### config.mk
export PLATFORM = asap7
export DESIGN_NAME = deserializer
export DESIGN_NICKNAME = d
export VERILOG_FILES = /design/src/rtl/deserializer_pkg.sv /design/src/rtl/deser_fifo.sv /design/src/rtl/deserializer.sv
export SDC_FILE = /design/constraint.sdc
export NUM_CORES = 1
export LEC_CHECK = 0
export ABC_AREA = 1
export BUFFER_PORTS_ARGS = -buffer_cell BUFx2_ASAP7_75t_R
export CORE_MARGIN = 2
export CORE_UTILIZATION = 60
export CORNER = BC
export DETAILED_ROUTE_END_ITERATION = 10
export PLACE_DENSITY = 0.81
export SLEW_MARGIN = 10
export SYNTH_ARGS = -nofsm -noshare
export SYNTH_HDL_FRONTEND = slang
export SYNTH_SLANG_ARGS = --single-unit
### constraint.sdc
# times in ps, capacitances in fF
create_clock -name clock -period 330 [get_ports clock]
set_clock_uncertainty 15 [all_clocks]
set_input_delay 33 -clock clock [delete_from_list [all_inputs] [get_ports clock]]
set_output_delay 33 -clock clock [all_outputs]
set_load 0.5 [all_outputs]
### src/rtl/deserializer_pkg.sv
// rtl/deserializer_pkg.sv - shared types and constants for the serial deserializer
package deserializer_pkg;

   typedef enum logic [1:0] {
      IDLE,
      DATA,
      STOP,
      BREAK
   } deser_state_e;

   localparam int DEF_PKT_W      = 4;
   localparam int DEF_FIFO_DEPTH = 2;

   // start bit + payload + stop bit
   function automatic int frame_len(input int pkt_w);
      return pkt_w + 2;
   endfunction

   localparam int DEF_FRAME_LEN = frame_len(DEF_PKT_W);

endpackage

### src/rtl/deser_fifo.sv
// rtl/deser_fifo.sv - output word buffer; a pop on a full buffer frees room for a same-cycle push
module deser_fifo #(
   parameter int WIDTH = 4,
   parameter int DEPTH = 2
) (
   input  logic             clock,
   input  logic             rst_n,
   input  logic             push,
   input  logic [WIDTH-1:0] push_data,
   input  logic             pop,
   output logic [WIDTH-1:0] head,
   output logic             full,
   output logic             empty
);

   localparam int PTR_W = (DEPTH > 1) ? $clog2(DEPTH) : 1;
   localparam int CNT_W = $clog2(DEPTH + 1);

   logic [WIDTH-1:0] mem [DEPTH];
   logic [PTR_W-1:0] wr_ptr;
   logic [PTR_W-1:0] rd_ptr;
   logic [CNT_W-1:0] count;
   logic             do_push;
   logic             do_pop;

   assign full    = (count == CNT_W'(DEPTH));
   assign empty   = (count == '0);
   assign do_pop  = pop && !empty;
   assign do_push = push && (!full || do_pop);
   assign head    = mem[rd_ptr];

   // DEPTH is a power of two, so pointer overflow is the modulo wrap
   always_ff @(posedge clock or negedge rst_n) begin
      if (!rst_n) begin
         for (int i = 0; i < DEPTH; i++) mem[i] <= '0;
         wr_ptr <= '0;
         rd_ptr <= '0;
         count  <= '0;
      end else begin
         if (do_push) begin
            mem[wr_ptr] <= push_data;
            wr_ptr      <= wr_ptr + PTR_W'(1);
         end
         if (do_pop) rd_ptr <= rd_ptr + PTR_W'(1);
         count <= count + CNT_W'(do_push) - CNT_W'(do_pop);
      end
   end

endmodule

### src/rtl/deserializer.sv
// rtl/deserializer.sv - start/stop framed serial receiver feeding a small word buffer
module deserializer
   import deserializer_pkg::*;
#(
   parameter int PKT_W      = DEF_PKT_W,
   parameter int FIFO_DEPTH = DEF_FIFO_DEPTH
) (
   input  logic             clock,
   input  logic             reset,
   input  logic             io_sIn,
   output logic [PKT_W-1:0] io_pOut,
   output logic             io_validOut,
   input  logic             io_readyOut,
   output logic             io_frameErr,
   output logic             io_overrun,
   output logic             io_busy
);

   localparam int CNT_W    = $clog2(PKT_W + 1);
   localparam int LAST_BIT = frame_len(PKT_W) - 3;

   logic             rst_meta;
   logic             rst_n;
   deser_state_e     state;
   logic [CNT_W-1:0] bit_cnt;
   logic [PKT_W-1:0] shift_q;
   logic             push;
   logic             pop;
   logic             fifo_full;
   logic             fifo_empty;

   // reset asserts asynchronously, releases two clocks later
   always_ff @(posedge clock or negedge reset) begin
      if (!reset) begin
         rst_meta <= 1'b0;
         rst_n    <= 1'b0;
      end else begin
         rst_meta <= 1'b1;
         rst_n    <= rst_meta;
      end
   end

   assign push        = (state == STOP) && io_sIn;
   assign pop         = io_validOut && io_readyOut;
   assign io_validOut = !fifo_empty;
   assign io_busy     = (state != IDLE);

   always_ff @(posedge clock or negedge rst_n) begin
      if (!rst_n) begin
         state       <= IDLE;
         bit_cnt     <= '0;
         shift_q     <= '0;
         io_frameErr <= 1'b0;
         io_overrun  <= 1'b0;
      end else begin
         io_frameErr <= 1'b0;
         io_overrun  <= push && fifo_full && !pop;
         case (state)
            IDLE: begin
               if (!io_sIn) begin
                  state   <= DATA;
                  bit_cnt <= '0;
               end
            end
            DATA: begin
               for (int i = 0; i < PKT_W; i++) begin
                  if (bit_cnt == CNT_W'(i)) shift_q[i] <= io_sIn;
               end
               bit_cnt <= bit_cnt + CNT_W'(1);
               if (bit_cnt == CNT_W'(LAST_BIT)) state <= STOP;
            end
            STOP: begin
               if (io_sIn) begin
                  state <= IDLE;
               end else begin
                  io_frameErr <= 1'b1;
                  state       <= BREAK;
               end
            end
            BREAK: begin
               if (io_sIn) state <= IDLE;
            end
            default: state <= IDLE;
         endcase
      end
   end

   deser_fifo #(
      .WIDTH (PKT_W),
      .DEPTH (FIFO_DEPTH)
   ) u_fifo (
      .clock     (clock),
      .rst_n     (rst_n),
      .push      (push),
      .push_data (shift_q),
      .pop       (pop),
      .head      (io_pOut),
      .full      (fifo_full),
      .empty     (fifo_empty)
   );

endmodule

# After elaboration in Yosys (flattened, before gate mapping)
# Index checks and enable logic that the tools add are counted.
[totals]
reg_bits = 25
latchBits = 0
mem_bits_rw = 0
rom_bits = 0
inputBits = 4
elab_cells = 72
memories = 0
[op_classes]
n_addsub = 5
multipliers = 0
div_mod_pow = 0
n_lt_le_gt_ge = 3
eq_ne = 10
shift = 0
mux = 15
n_bitwise = 2
reduce_logical = 22
[op_table]
columns = ["op", "count"]
rows = [
  ["2-to-1 mux 4 bit", 4],
  ["AND reduction 2 bit", 5],
  ["bitwise mux 8 bit", 1],
  ["2-to-1 mux 2 bit", 4],
  ["case mux 2 bit (4 select lines)", 1],
  ["logical AND 1 bit", 7],
  ["== test 2 bit (second input constant)", 3],
  ["== test 3 x 2 -> 1 bit (second input constant)", 2],
  ["inequality test 2 bit (second input constant)", 3],
  ["case mux 3 bit (2 select lines)", 1],
  ["demux 4 bit (select 1 bit)", 1],
  [">= comparator 2 bit (second input constant)", 2],
  ["logical NOT 2 bit", 2],
  ["NOT 1 -> 2 bit", 2],
  ["nonzero test 2 bit", 2],
  ["adder 3 x 1 -> 3 bit (second input constant)", 1],
  ["== test 3 x 1 -> 1 bit (second input constant)", 1],
  ["logical NOT 1 bit", 3],
  ["logical NOT 3 bit", 1],
  ["2-to-1 mux 3 bit", 1],
  ["AND reduction 3 bit", 1],
  ["adder 1 bit (second input constant)", 2],
  ["adder 2 x 1 -> 2 bit", 1],
  ["== test 2 x 1 -> 1 bit (second input constant)", 1],
  ["4 further kinds", 5],
]

# Depth between registers and ports, before layout
# Gate-level depths: netlist of the first run.
[logic_depth]
depth_word = 8
mapped_depth = 7
mapped_depth_nobuf = 5

# Cells and area by module
# From an unflattened synthesis of the first run, not the netlist that was laid out.
[hier_totals]
cells_unflattened = 135
hier_area_um2 = 19.581
[by_module_without_submodules]
columns = ["module", "instances", "cells_each", "area_each_um2", "seq_area_each_um2"]
rows = [
  ["deserializer", 1, 71, 10.293, 4.928],
  ["deser_fifo", 1, 64, 9.287, 4.549],
]

# Worst setup path after synthesis of the first run
# Ideal clock, no wire load.
[synth_path]
kind = "register -> register"
start = "register u_fifo.count[0]"
end = "register u_fifo.mem[3] in the netlist's numbering"
setup_ps = 15.0
arrival_time_ps = 135.0
setup_slack_ps = 165.1
stages_incl_launch_ff = 7
n_path_buf = 1
path_cell_list = "DFFASRHQNx1 INVx2 NOR3x1 NOR2x2 BUFx12f NAND3x1 NAND2x2"
[synth_via]
elab_chain_len = 6
[synth_rtl]
columns = ["element", "line", "rtl"]
rows = [
  ["from (decl)", "deser_fifo.sv:22", "logic [CNT_W-1:0] count;"],
  ["from (signal assigned)", "deser_fifo.sv:45", "count <= count + CNT_W'(do_push) - CNT_W'(do_pop);"],
  ["logical NOT 2 bit", "deser_fifo.sv:27", "assign empty = (count == '0);"],
  ["logical NOT 1 bit", "deser_fifo.sv:28, deserializer.sv:45", ""],
  ["logical AND 1 bit", "deserializer.sv:44", "assign pop = io_validOut && io_readyOut;"],
  ["logical AND 1 bit", "deser_fifo.sv:28", "assign do_pop = pop && !empty;"],
  ["logical OR 1 bit (*)", "deser_fifo.sv:29", "assign do_push = push && (!full || do_pop);"],
  ["logical AND 1 bit (*)", "deser_fifo.sv:29", ""],
  ["to (signal, indexed assignment)", "deser_fifo.sv:41", "mem[wr_ptr] <= push_data;"],
  ["to (decl)", "deser_fifo.sv:19", "logic [WIDTH-1:0] mem [DEPTH];"],
]
# Every way passes the cells marked *; elsewhere a longest branch is shown, timed or not.
# A chain may end at the register's enable or synchronous reset.

# Worst setup path in the final report of the first run
[layout_path]
start = "register u_fifo.rd_ptr"
end = "output port io_pOut[1]"
[layout_via]
elab_chain_len = 4
[layout_rtl]
columns = ["element", "line", "rtl"]
rows = [
  ["from (decl)", "deser_fifo.sv:21", "logic [PTR_W-1:0] rd_ptr;"],
  ["from (signal assigned)", "deser_fifo.sv:44", "if (do_pop) rd_ptr <= rd_ptr + PTR_W'(1);"],
  ["NOT 1 -> 2 bit (not written as such)", "deser_fifo.sv:30", "assign head = mem[rd_ptr];"],
  ["2-to-1 mux 4 bit (not written as such) (3 in a row)", "deser_fifo.sv:30", ""],
  ["to (decl)", "deserializer.sv:11", "output logic [PKT_W-1:0] io_pOut,"],
]
# No other way between the ends. The select of a mux whose other input is x is not followed.

==> results of run 1 <==
==> metrics by stage <==
step / worst slack [ps] / utilization, %
after floorplan: 165 / -
after global placement: 145 / 71.2
after detailed placement: 142 / 71.2
after CTS: 128 / 72.9
after global routing: 121 / 72.9
final: 129 / 72.9
==> worst max-delay path, cell delays in order (launching register included) <==
cell,delay (ps)
DFFASRHQNx1,71
NOR2x1,13
AO21x1,17
BUFx2,13
==> state kept, by name, indices dropped and copies added, names as in the netlist <==
name           cells
u_fifo.count       2
io_overrun         1
shift_q            4
rst_n              1
u_fifo.wr_ptr      1
state              2
bit_cnt            3
u_fifo.rd_ptr      1
io_frameErr        1
u_fifo.mem         8
rst_meta           1
==> placed cells by master (no fill, tap or decap), types with 2 or more instances in the layout <==
master,count
NOR2x1,17
NAND2x1,14
OA21x2,4
NAND2x2,7
TIEHIx1,26
AND3x1,3
XOR2x2,2
NOR3x1,3
INVx2,2
BUFx2,19
AO21x1,5
DFFASRHQNx1,25
AOI21x1,3
INVx1,23
OAI21x1,12
NAND3x1,10
==> power breakdown <==
part / leakage [uW] / internal, uW / switching [uW] / total (uW)
registers: 0.00283 / 167 / 59.5 / 226
clock network: 0.000174 / 16.3 / 33.9 / 50.2
logic: 0.00811 / 108 / 142 / 250
==> cells by family (layout without fill, tap and decap cells) <==
group,count (synthesis),in the layout,share of synthesized area [%]
AND/OR/NAND/NOR,58,58,31.1
buffers and inverters,34,46,10.7
AO/OA/AOI/OAI,25,25,12.5
flip-flops,25,25,43.3
XOR/XNOR,3,3,2.27
other,1,26,0.200
==> Yosys cell counts, types with 3 or more instances <==
| cell type | n |
|---|---|
| AND3x1 | 3 |
| AO21x1 | 5 |
| AOI21x1 | 3 |
| BUFx6f | 4 |
| DFFASRHQNx1 | 25 |
| INVx1 | 23 |
| NAND2x1 | 14 |
| NAND2x2 | 7 |
| NAND3x1 | 10 |
| NOR2x1 | 17 |
| NOR3x1 | 3 |
| OA21x2 | 4 |
| OAI21x1 | 12 |
==> area by class of cell <==
class / instances / area [um2] / share of cell area [%]
flip-flops and latches: 25 / 9.48 / 38.6
inverters: 27 / 1.30 / 5.29
clock buffers: 4 / 0.292 / 1.19
well taps: 42 / 1.22 / 4.99
repair buffers: 15 / 1.09 / 4.45
multi-input cells: 86 / 10.0 / 40.9
tie cells: 26 / 1.14 / 4.63
==> routing by layer <==
metal / wire, um / GRT usage (%) / up-vias
M3: 175 / 9.12 / 45
M7: 0 / 0 / -
M1: - / - / 492
M6: 0 / 0 / 0
M4: 20 / 1.38 / 10
M2: 105 / 7.81 / 708
M5: 8 / 1.17 / 0
==> how the worst max path moves through the flow <==
stage                          endpoint
after global placement    u_fifo.wr_ptr
after CTS                    io_pOut[3]
after detailed placement  u_fifo.mem[2]
after floorplan           u_fifo.mem[3]
final                        io_pOut[1]
after global routing         io_pOut[1]
==> timing repair <==
| action | CTS | global route |
|---|---|---|
| setup endpoints to repair | 0 | 0 |
| endpoints found under the hold margin | 3 | 0 |
| hold buffers | 4 | 0 |
==> metrics, run 1 <==
mean routed wirelength per cell 1.38 um; Cell Pwr Density 21400 nW/um2; DR iter-0 viols 38; initial core utilization 65.0%; I/O Buffers 11; Clock transition at path regs 32 ps; Residual DRC 0; largest net degree at the start of global routing 24; Total GRT Usage 4.04%; NumNets Final 188; Yosys reg bits 25; critical path startpoint category register; fill cell count 181; first-pass GRT wire length 539 um; RR Endpoint u_fifo.mem[2]; Critical Path RT 282 ps; Avg Vias per Cell 5.58; CP arrival 153 ps; Async S/R FF share, synth 100%; status completed; die footprint 101 um2; H-tree depth 1; final WL 310 um; clock latency on the worst-skew pair 37 ps; Clock Root Buffer BUFx2; Post-Syn Area per Cell 0.150 um2; Area Overhead vs Synth 12.2%; crit path from u_fifo.rd_ptr; FF-to-FF Start state[0]; placer congestion estimate 0.499; Synth top area share 43.3%; R2R setup slack 136 ps; final critical-path share of the clock period 60.8%; non-filler cells, final 225; endpoints failing hold 0; DP HPWL 246 um; Peak Freq 4990 MHz; top post-synthesis cells by area DFFASRHQNx1, NAND3x1, NOR2x1; post-synthesis sequential area ratio 43.3%; placed cell count 217; main flop type after synthesis DFFASRHQNx1; worst hold margin 3.42 ps; DRT antenna net count 0; setup TNS 0 ps; ANT cells 0; die height 10.0 um; clk sink count 25; RSZ-0062 raised after global routing no; reg2reg path depth 5; FP Rows 21; crit path max fanout 9; max_slew headroom 56.6%; Yosys cell types 27; detailed-route via count 1255; CTS tree done; Max Cap Viol 0; vias in the first global route 1217; die width 10.0 um; Placed Area 24.0 um2; Yosys Warn Count 1; HP Class primary input to asynchronous set/reset pin; CP Class register to output pin; Slew Viols, Final 0; synthesized area 21.9 um2; maximum vdd drop 4.73 mV; largest area contributor in the netlist DFFASRHQNx1; Crit. End Element output pin; Cells after Synth 146; Num CTS Buffers 3; total gr overflow 0; clk buf depth 2; Boundary Pins 12; router iterations before antenna repair 2; Design Area, Final 24.6 um2; share of cells above drive strength 1 21.9%; core outline area 33.7 um2; Final min period 201 ps; total power draw 526 uW; cts repair resizes 0; LEAKAGE 0.0111 uW; final setup fails 0; post-CTS setup buffer count 0; Worst Tran Pin Value 139 ps
Note: power is estimated with default switching activity, not from simulation.
==> run 2: changes to the inputs <==
--- a/config.mk
+++ b/config.mk
@@ -8,10 +8,10 @@
 export ABC_AREA = 1
 export BUFFER_PORTS_ARGS = -buffer_cell BUFx2_ASAP7_75t_R
 export CORE_MARGIN = 2
-export CORE_UTILIZATION = 60
+export CORE_UTILIZATION = 59
 export CORNER = BC
 export DETAILED_ROUTE_END_ITERATION = 10
-export PLACE_DENSITY = 0.81
+export PLACE_DENSITY = 0.8
 export SLEW_MARGIN = 10
 export SYNTH_ARGS = -nofsm -noshare
 export SYNTH_HDL_FRONTEND = slang
==> constraint.sdc (replaced) <==
# times in ps, capacitances in fF
create_clock -name clock -period 205 [get_ports clock]
set_clock_uncertainty 15 [all_clocks]
set_input_delay 20.5 -clock clock [delete_from_list [all_inputs] [get_ports clock]]
set_output_delay 20.5 -clock clock [all_outputs]
set_load 0.5 [all_outputs]
==> run 2 against run 1 <==
Critical path type unchanged. Clock power is 58% higher. Global-route usage rose by 0.16 points. Largest power group unchanged. Wire length up 1.6%. Register-to-register slack worse by 110 ps. Final cell count up 3.6%. Die area increased by 1.0%. Flip-flop and latch count did not move. Design area rose by 2.7%. Critical path depth unchanged. Power is 65% higher. Hold slack lost 0.48 ps. First-iteration DRC count shrank 16%.
==> metrics, run 2 (synthesis results as in run 1) <==
max_slew headroom 56.5% (was 56.6%); Slew Viols, Final 0 (unchanged); final WL 315 um (was 310 um); CP Class register to output pin (unchanged); final cell utilization of the core 74.2% (was 72.9%); final critical-path share of the clock period 91.5%; Total GRT Usage 4.20% (was 4.04%); initial core utilization 64.4% (was 65.0%); Design Area, Final 25.2 um2 (was 24.6 um2); Area Overhead vs Synth 15.2% (was 12.2%); total gr overflow 0 (unchanged); Peak Freq 5330 MHz; Most flops, register u_fifo.mem (unchanged); LEAKAGE 0.0117 uW (was 0.0111 uW); DR iter-0 viols 32 (was 38); clk sink count 25 (unchanged); mean routed wirelength per cell 1.35 um (was 1.38 um); DRT antenna net count 0 (unchanged); CTS tree done (unchanged); Num CTS Buffers 3 (unchanged); first-pass GRT wire length 570 um (was 539 um); Critical Path RT 170 ps (was 282 ps); final setup fails 0 (unchanged); setup TNS 0 ps (unchanged); most common cell after layout, fill and taps aside TIEHIx1 (unchanged); Clock Root Buffer BUFx2 (unchanged); largest net degree at the start of global routing 24 (unchanged); Avg Vias per Cell 5.42 (was 5.58); maximum vdd drop 8.69 mV (was 4.73 mV); Placed Area 24.4 um2 (was 24.0 um2); I/O Buffers 11 (unchanged); status completed (unchanged); crit path max fanout 9 (unchanged); CP arrival 152 ps (was 153 ps); H-tree depth 1 (unchanged); clk buf depth 2 (unchanged); sw power 383 uW (was 235 uW); Crit. End Element output pin (unchanged); die height 10.1 um (was 10.0 um); DP HPWL 247 um (was 246 um); Cell Pwr Density 34300 nW/um2 (was 21400 nW/um2); FP Rows 21 (unchanged); critical path startpoint category register (unchanged); non-filler cells, final 233 (was 225); most frequent cells in the layout TIEHIx1, DFFASRHQNx1, INVx1 (unchanged); ANT cells 0 (unchanged); Top Registers u_fifo.mem: 8 flops, shift_q: 4 flops, bit_cnt: 3 flops (unchanged); Reg area 9.48 um2 (unchanged); Flop pwr share 38.5% (was 43.0%); Residual DRC 0 (unchanged); placed cell count 222 (was 217); Worst Tran Pin Value 139 ps (about the same); area of the multi-input gates 10.0 um2 (unchanged); RSZ-0062 raised after global routing no (unchanged); worst hold margin 2.94 ps (was 3.42 ps); fill cell count 154 (was 181); die width 10.1 um (was 10.0 um); share of cells above drive strength 1 25.1% (was 21.9%); NumNets Final 196 (was 188); detailed-route via count 1263 (was 1255); post-CTS setup buffer count 0 (unchanged); Clock transition at path regs 30 ps (was 32 ps); core outline area 34.0 um2 (was 33.7 um2); vias in the first global route 1320 (was 1217); HP Class primary input to asynchronous set/reset pin (unchanged); share of total power in combinational logic 52.3% (was 47.4%); sw frac 44.3% (was 44.7%); Final min period 188 ps; placer congestion estimate 0.498 (was 0.499); Pint 483 uW (was 291 uW); endpoints failing hold 0 (unchanged); clock group share of total power 9.2% (was 9.5%); router iterations before antenna repair 2 (unchanged); die footprint 102 um2 (was 101 um2); Boundary Pins 12 (unchanged); max reg flops 8 (unchanged); clock latency on the worst-skew pair 36 ps (was 37 ps); Max Cap Viol 0 (unchanged)
[run 2: what timing repair did]
item,in CTS,in global routing
gates resized for setup,0,0
endpoints found under the hold margin,9,0
endpoints found under the setup margin,0,0
hold buffers,7,0
[run 2: metrics by stage]
step	setup WS, ps	power, uW
after floorplan	40.1	743
after CTS	15.5	872
after global routing	9.96	901
after detailed placement	29.5	791
after global placement	33.1	781
final	17.4	866
[run 2: cell type report]
| type | instances | area share [%] |
|---|---|---|
| clock buffer | 4 | 1.16 |
| inverter | 27 | 5.15 |
| multi-input combinational | 86 | 39.8 |
| sequential | 25 | 37.6 |
| tap | 42 | 4.86 |
| tie | 26 | 4.51 |
| timing repair buffer | 23 | 6.94 |
[run 2: critical path: stages (launching register included)]
cell	delay (ps)
DFFASRHQNx1	71
NOR2x1	13
AO21x1	17
BUFx2	13
[run 2: layer usage]
layer	global-route usage [%]	vias to the layer above	wire length [um]
M6	0	0	0
M4	1.41	12	18
M2	8.07	695	111
M5	1.24	0	10
M1	-	508	-
M3	9.57	48	175
M7	0	-	0
[run 2: path summary, 6_finish.rpt]
| check | from | endpoint | slack (ps) | cells after the start |
|---|---|---|---|---|
| max | u_fifo.rd_ptr | io_pOut[2] | 17 | 3 |
| max in group asynchronous | rst_n | u_fifo.count[1] | 102 | 1 |
| min | reset | rst_n | 3 | 5 |
| min in group clock | io_sIn | shift_q[3] | 5 | 4 |
| min reg2reg | rst_meta | rst_n | 17 | 1 |
| max reg2reg | state[0] | shift_q[3] | 23 | 6 |
[run 2: power by group through the flow]
stage               logic, uW  registers [uW]  clock network, uW
floorplan                 428             315                  0
global placement          443             338                  0
detailed placement        451             340                  0
CTS                       456             334               81.9
global route              476             339               86.3
finish                    453             334               79.5
==> run 3: changes to the inputs <==
==> constraint.sdc (replaced) <==
# times in ps, capacitances in fF
create_clock -name clock -period 195 [get_ports clock]
set_clock_uncertainty 15 [all_clocks]
set_input_delay 19.5 -clock clock [delete_from_list [all_inputs] [get_ports clock]]
set_output_delay 19.5 -clock clock [all_outputs]
set_load 0.5 [all_outputs]
==> run 3 against run 2 <==
Combinational power increased by 3%. Clock-buffer cell count unchanged. Power increased by 5.0%. Wire length decreased by 2.9%. First-iteration DRC count decreased by 72%. Setup slack got worse by 11 ps. Utilization increased by 0.17 points. Hold slack improved by 0.24 ps. Non-clock buffer count unchanged. Sequential share of layout area decreased by 0.087 points. Die area unchanged. Largest cell class unchanged. Sequential power increased by 7.2%.
==> metrics, run 3 (synthesis results as in run 1) <==
NumNets Final 196 (unchanged); post-CTS setup buffer count 0 (unchanged); cts repair resizes 0 (unchanged); setup TNS 0 ps (unchanged); vias in the first global route 1196 (was 1320); clock latency on the worst-skew pair 36 ps (about the same); Cell Pwr Density 36000 nW/um2 (was 34300 nW/um2); crit path max fanout 6 (was 9); WL M2 104 um (was 111 um); LEAKAGE 0.0118 uW (was 0.0117 uW); R2R setup slack 10 ps (was 23 ps); RR Endpoint u_fifo.mem[3] (was shift_q[3]); total gr overflow 0 (unchanged); Clock transition at path regs 30 ps (about the same); ANT cells 0 (unchanged); Slew Viols, Final 0 (unchanged); die height 10.1 um (unchanged); CP arrival 154 ps (was 152 ps); Placed Area 24.5 um2 (was 24.4 um2); Area Overhead vs Synth 15.5% (was 15.2%); Clock Root Buffer BUFx2 (unchanged); CP Class register to output pin (unchanged); RSZ-0062 raised after global routing no (unchanged); Num CTS Buffers 3 (unchanged); detailed-route via count 1258 (was 1263); final critical-path share of the clock period 96.5%; initial core utilization 64.4% (unchanged); wire length on M4 20 um (was 18 um); dpl ws 17.0 ps (was 29.5 ps); max reg flops 8 (unchanged); Critical Path RT 161 ps (was 170 ps); Crit. End Element output pin (unchanged); FP Rows 21 (unchanged); status completed (unchanged); most frequent cells in the layout TIEHIx1, DFFASRHQNx1, INVx1 (unchanged); Reg area 9.48 um2 (unchanged); Most flops, register u_fifo.mem (unchanged); clk sink count 25 (unchanged); final setup fails 0 (unchanged); Total GRT Usage 4.08% (was 4.20%); area of the multi-input gates 10.0 um2 (unchanged); core outline area 34.0 um2 (unchanged); DRT antenna net count 0 (unchanged); HP Class primary input to asynchronous set/reset pin (unchanged); largest net degree at the start of global routing 24 (unchanged); die footprint 102 um2 (unchanged); Peak Freq 5310 MHz; clk buf depth 2 (unchanged); FF-to-FF Start state[1] (was state[0]); placer congestion estimate 0.491 (was 0.498); CTS tree done (unchanged); Top Registers u_fifo.mem: 8 flops, shift_q: 4 flops, bit_cnt: 3 flops (unchanged); maximum vdd drop 9.97 mV (was 8.69 mV); die width 10.1 um (unchanged); DR iter-0 viols 9 (was 32); M3 WL 172 um (was 175 um); final WL 306 um (was 315 um); reg2reg path depth 6 (unchanged); H-tree depth 1 (unchanged); router iterations before antenna repair 3 (was 2); Residual DRC 0 (unchanged); Worst Tran Pin Value 137 ps (was 139 ps); share of cells above drive strength 1 25.1% (unchanged); critical path startpoint category register (unchanged); most common cell after layout, fill and taps aside TIEHIx1 (unchanged); first-pass GRT wire length 547 um (was 570 um); Max Cap Viol 0 (unchanged); Design Area, Final 25.3 um2 (was 25.2 um2); Boundary Pins 12 (unchanged); DP HPWL 238 um (was 247 um); max_slew headroom 57.1% (was 56.5%); mean routed wirelength per cell 1.31 um (was 1.35 um); Final min period 188 ps; fill cell count 173 (was 154); I/O Buffers 11 (unchanged); top sig layer M5 (unchanged); endpoints failing hold 0 (unchanged); Avg Vias per Cell 5.40 (was 5.42); post-route setup slack 6.76 ps (was 17.4 ps)
==> run 3: critical path, stage by stage, from the launching register on <==
cell         delay [ps]
DFFASRHQNx1          70
BUFx3                25
NAND2x1               7
BUFx2                14
==> run 3: worst max path at each step <==
stage,startpoint,to,cells past startpoint
final,state[1],io_busy,3
after global routing,u_fifo.rd_ptr,io_pOut[2],3
after CTS,u_fifo.rd_ptr,io_pOut[2],3
after detailed placement,state[1],u_fifo.mem[3],6
after global placement,state[1],u_fifo.mem[3],6
after floorplan,u_fifo.count[0],u_fifo.mem[3],6
==> run 3: metal layers <==
metal / global-route usage, % / up-vias
M1: - / 507
M2: 8.29 / 696
M3: 8.99 / 45
M4: 1.37 / 10
M5: 1.12 / 0
M6: 0 / 0
M7: 0 / -
==> run 3: stage by stage <==
stage | cells | power (uW) | util [%] | hold WS, ps
floorplan | 171 | 781 | - | -12.4
global placement | 222 | 823 | 72.0 | -2.16
detailed placement | 222 | 833 | 72.0 | -2.05
CTS | 233 | 916 | 74.3 | 0.579
global route | 233 | 949 | 74.3 | 0.542
finish | 233 | 909 | 74.3 | 3.18
==> run 3: power breakdown <==
group          internal (uW)  switching, uW  leakage [uW]  total (uW)
Clock                   27.6           55.4      0.000174        83.0
Sequential               282           75.6       0.00283         358
Combinational            199            270       0.00884         468
Total                    509            401        0.0118         909
==> run 3: layout make-up <==
class,count,share of cell area (%)
Clock buffer,4,1.15
Inverter,27,5.14
Multi-Input combinational cell,86,39.7
Sequential cell,25,37.5
Tap cell,42,4.85
Tie cell,26,4.50
Timing Repair Buffer,23,7.16
==> run 3: what timing repair did <==
action / CTS / global route
hold endpoints to repair: 10 / 0
setup endpoints to repair: 0 / 0
hold buffers: 7 / 0
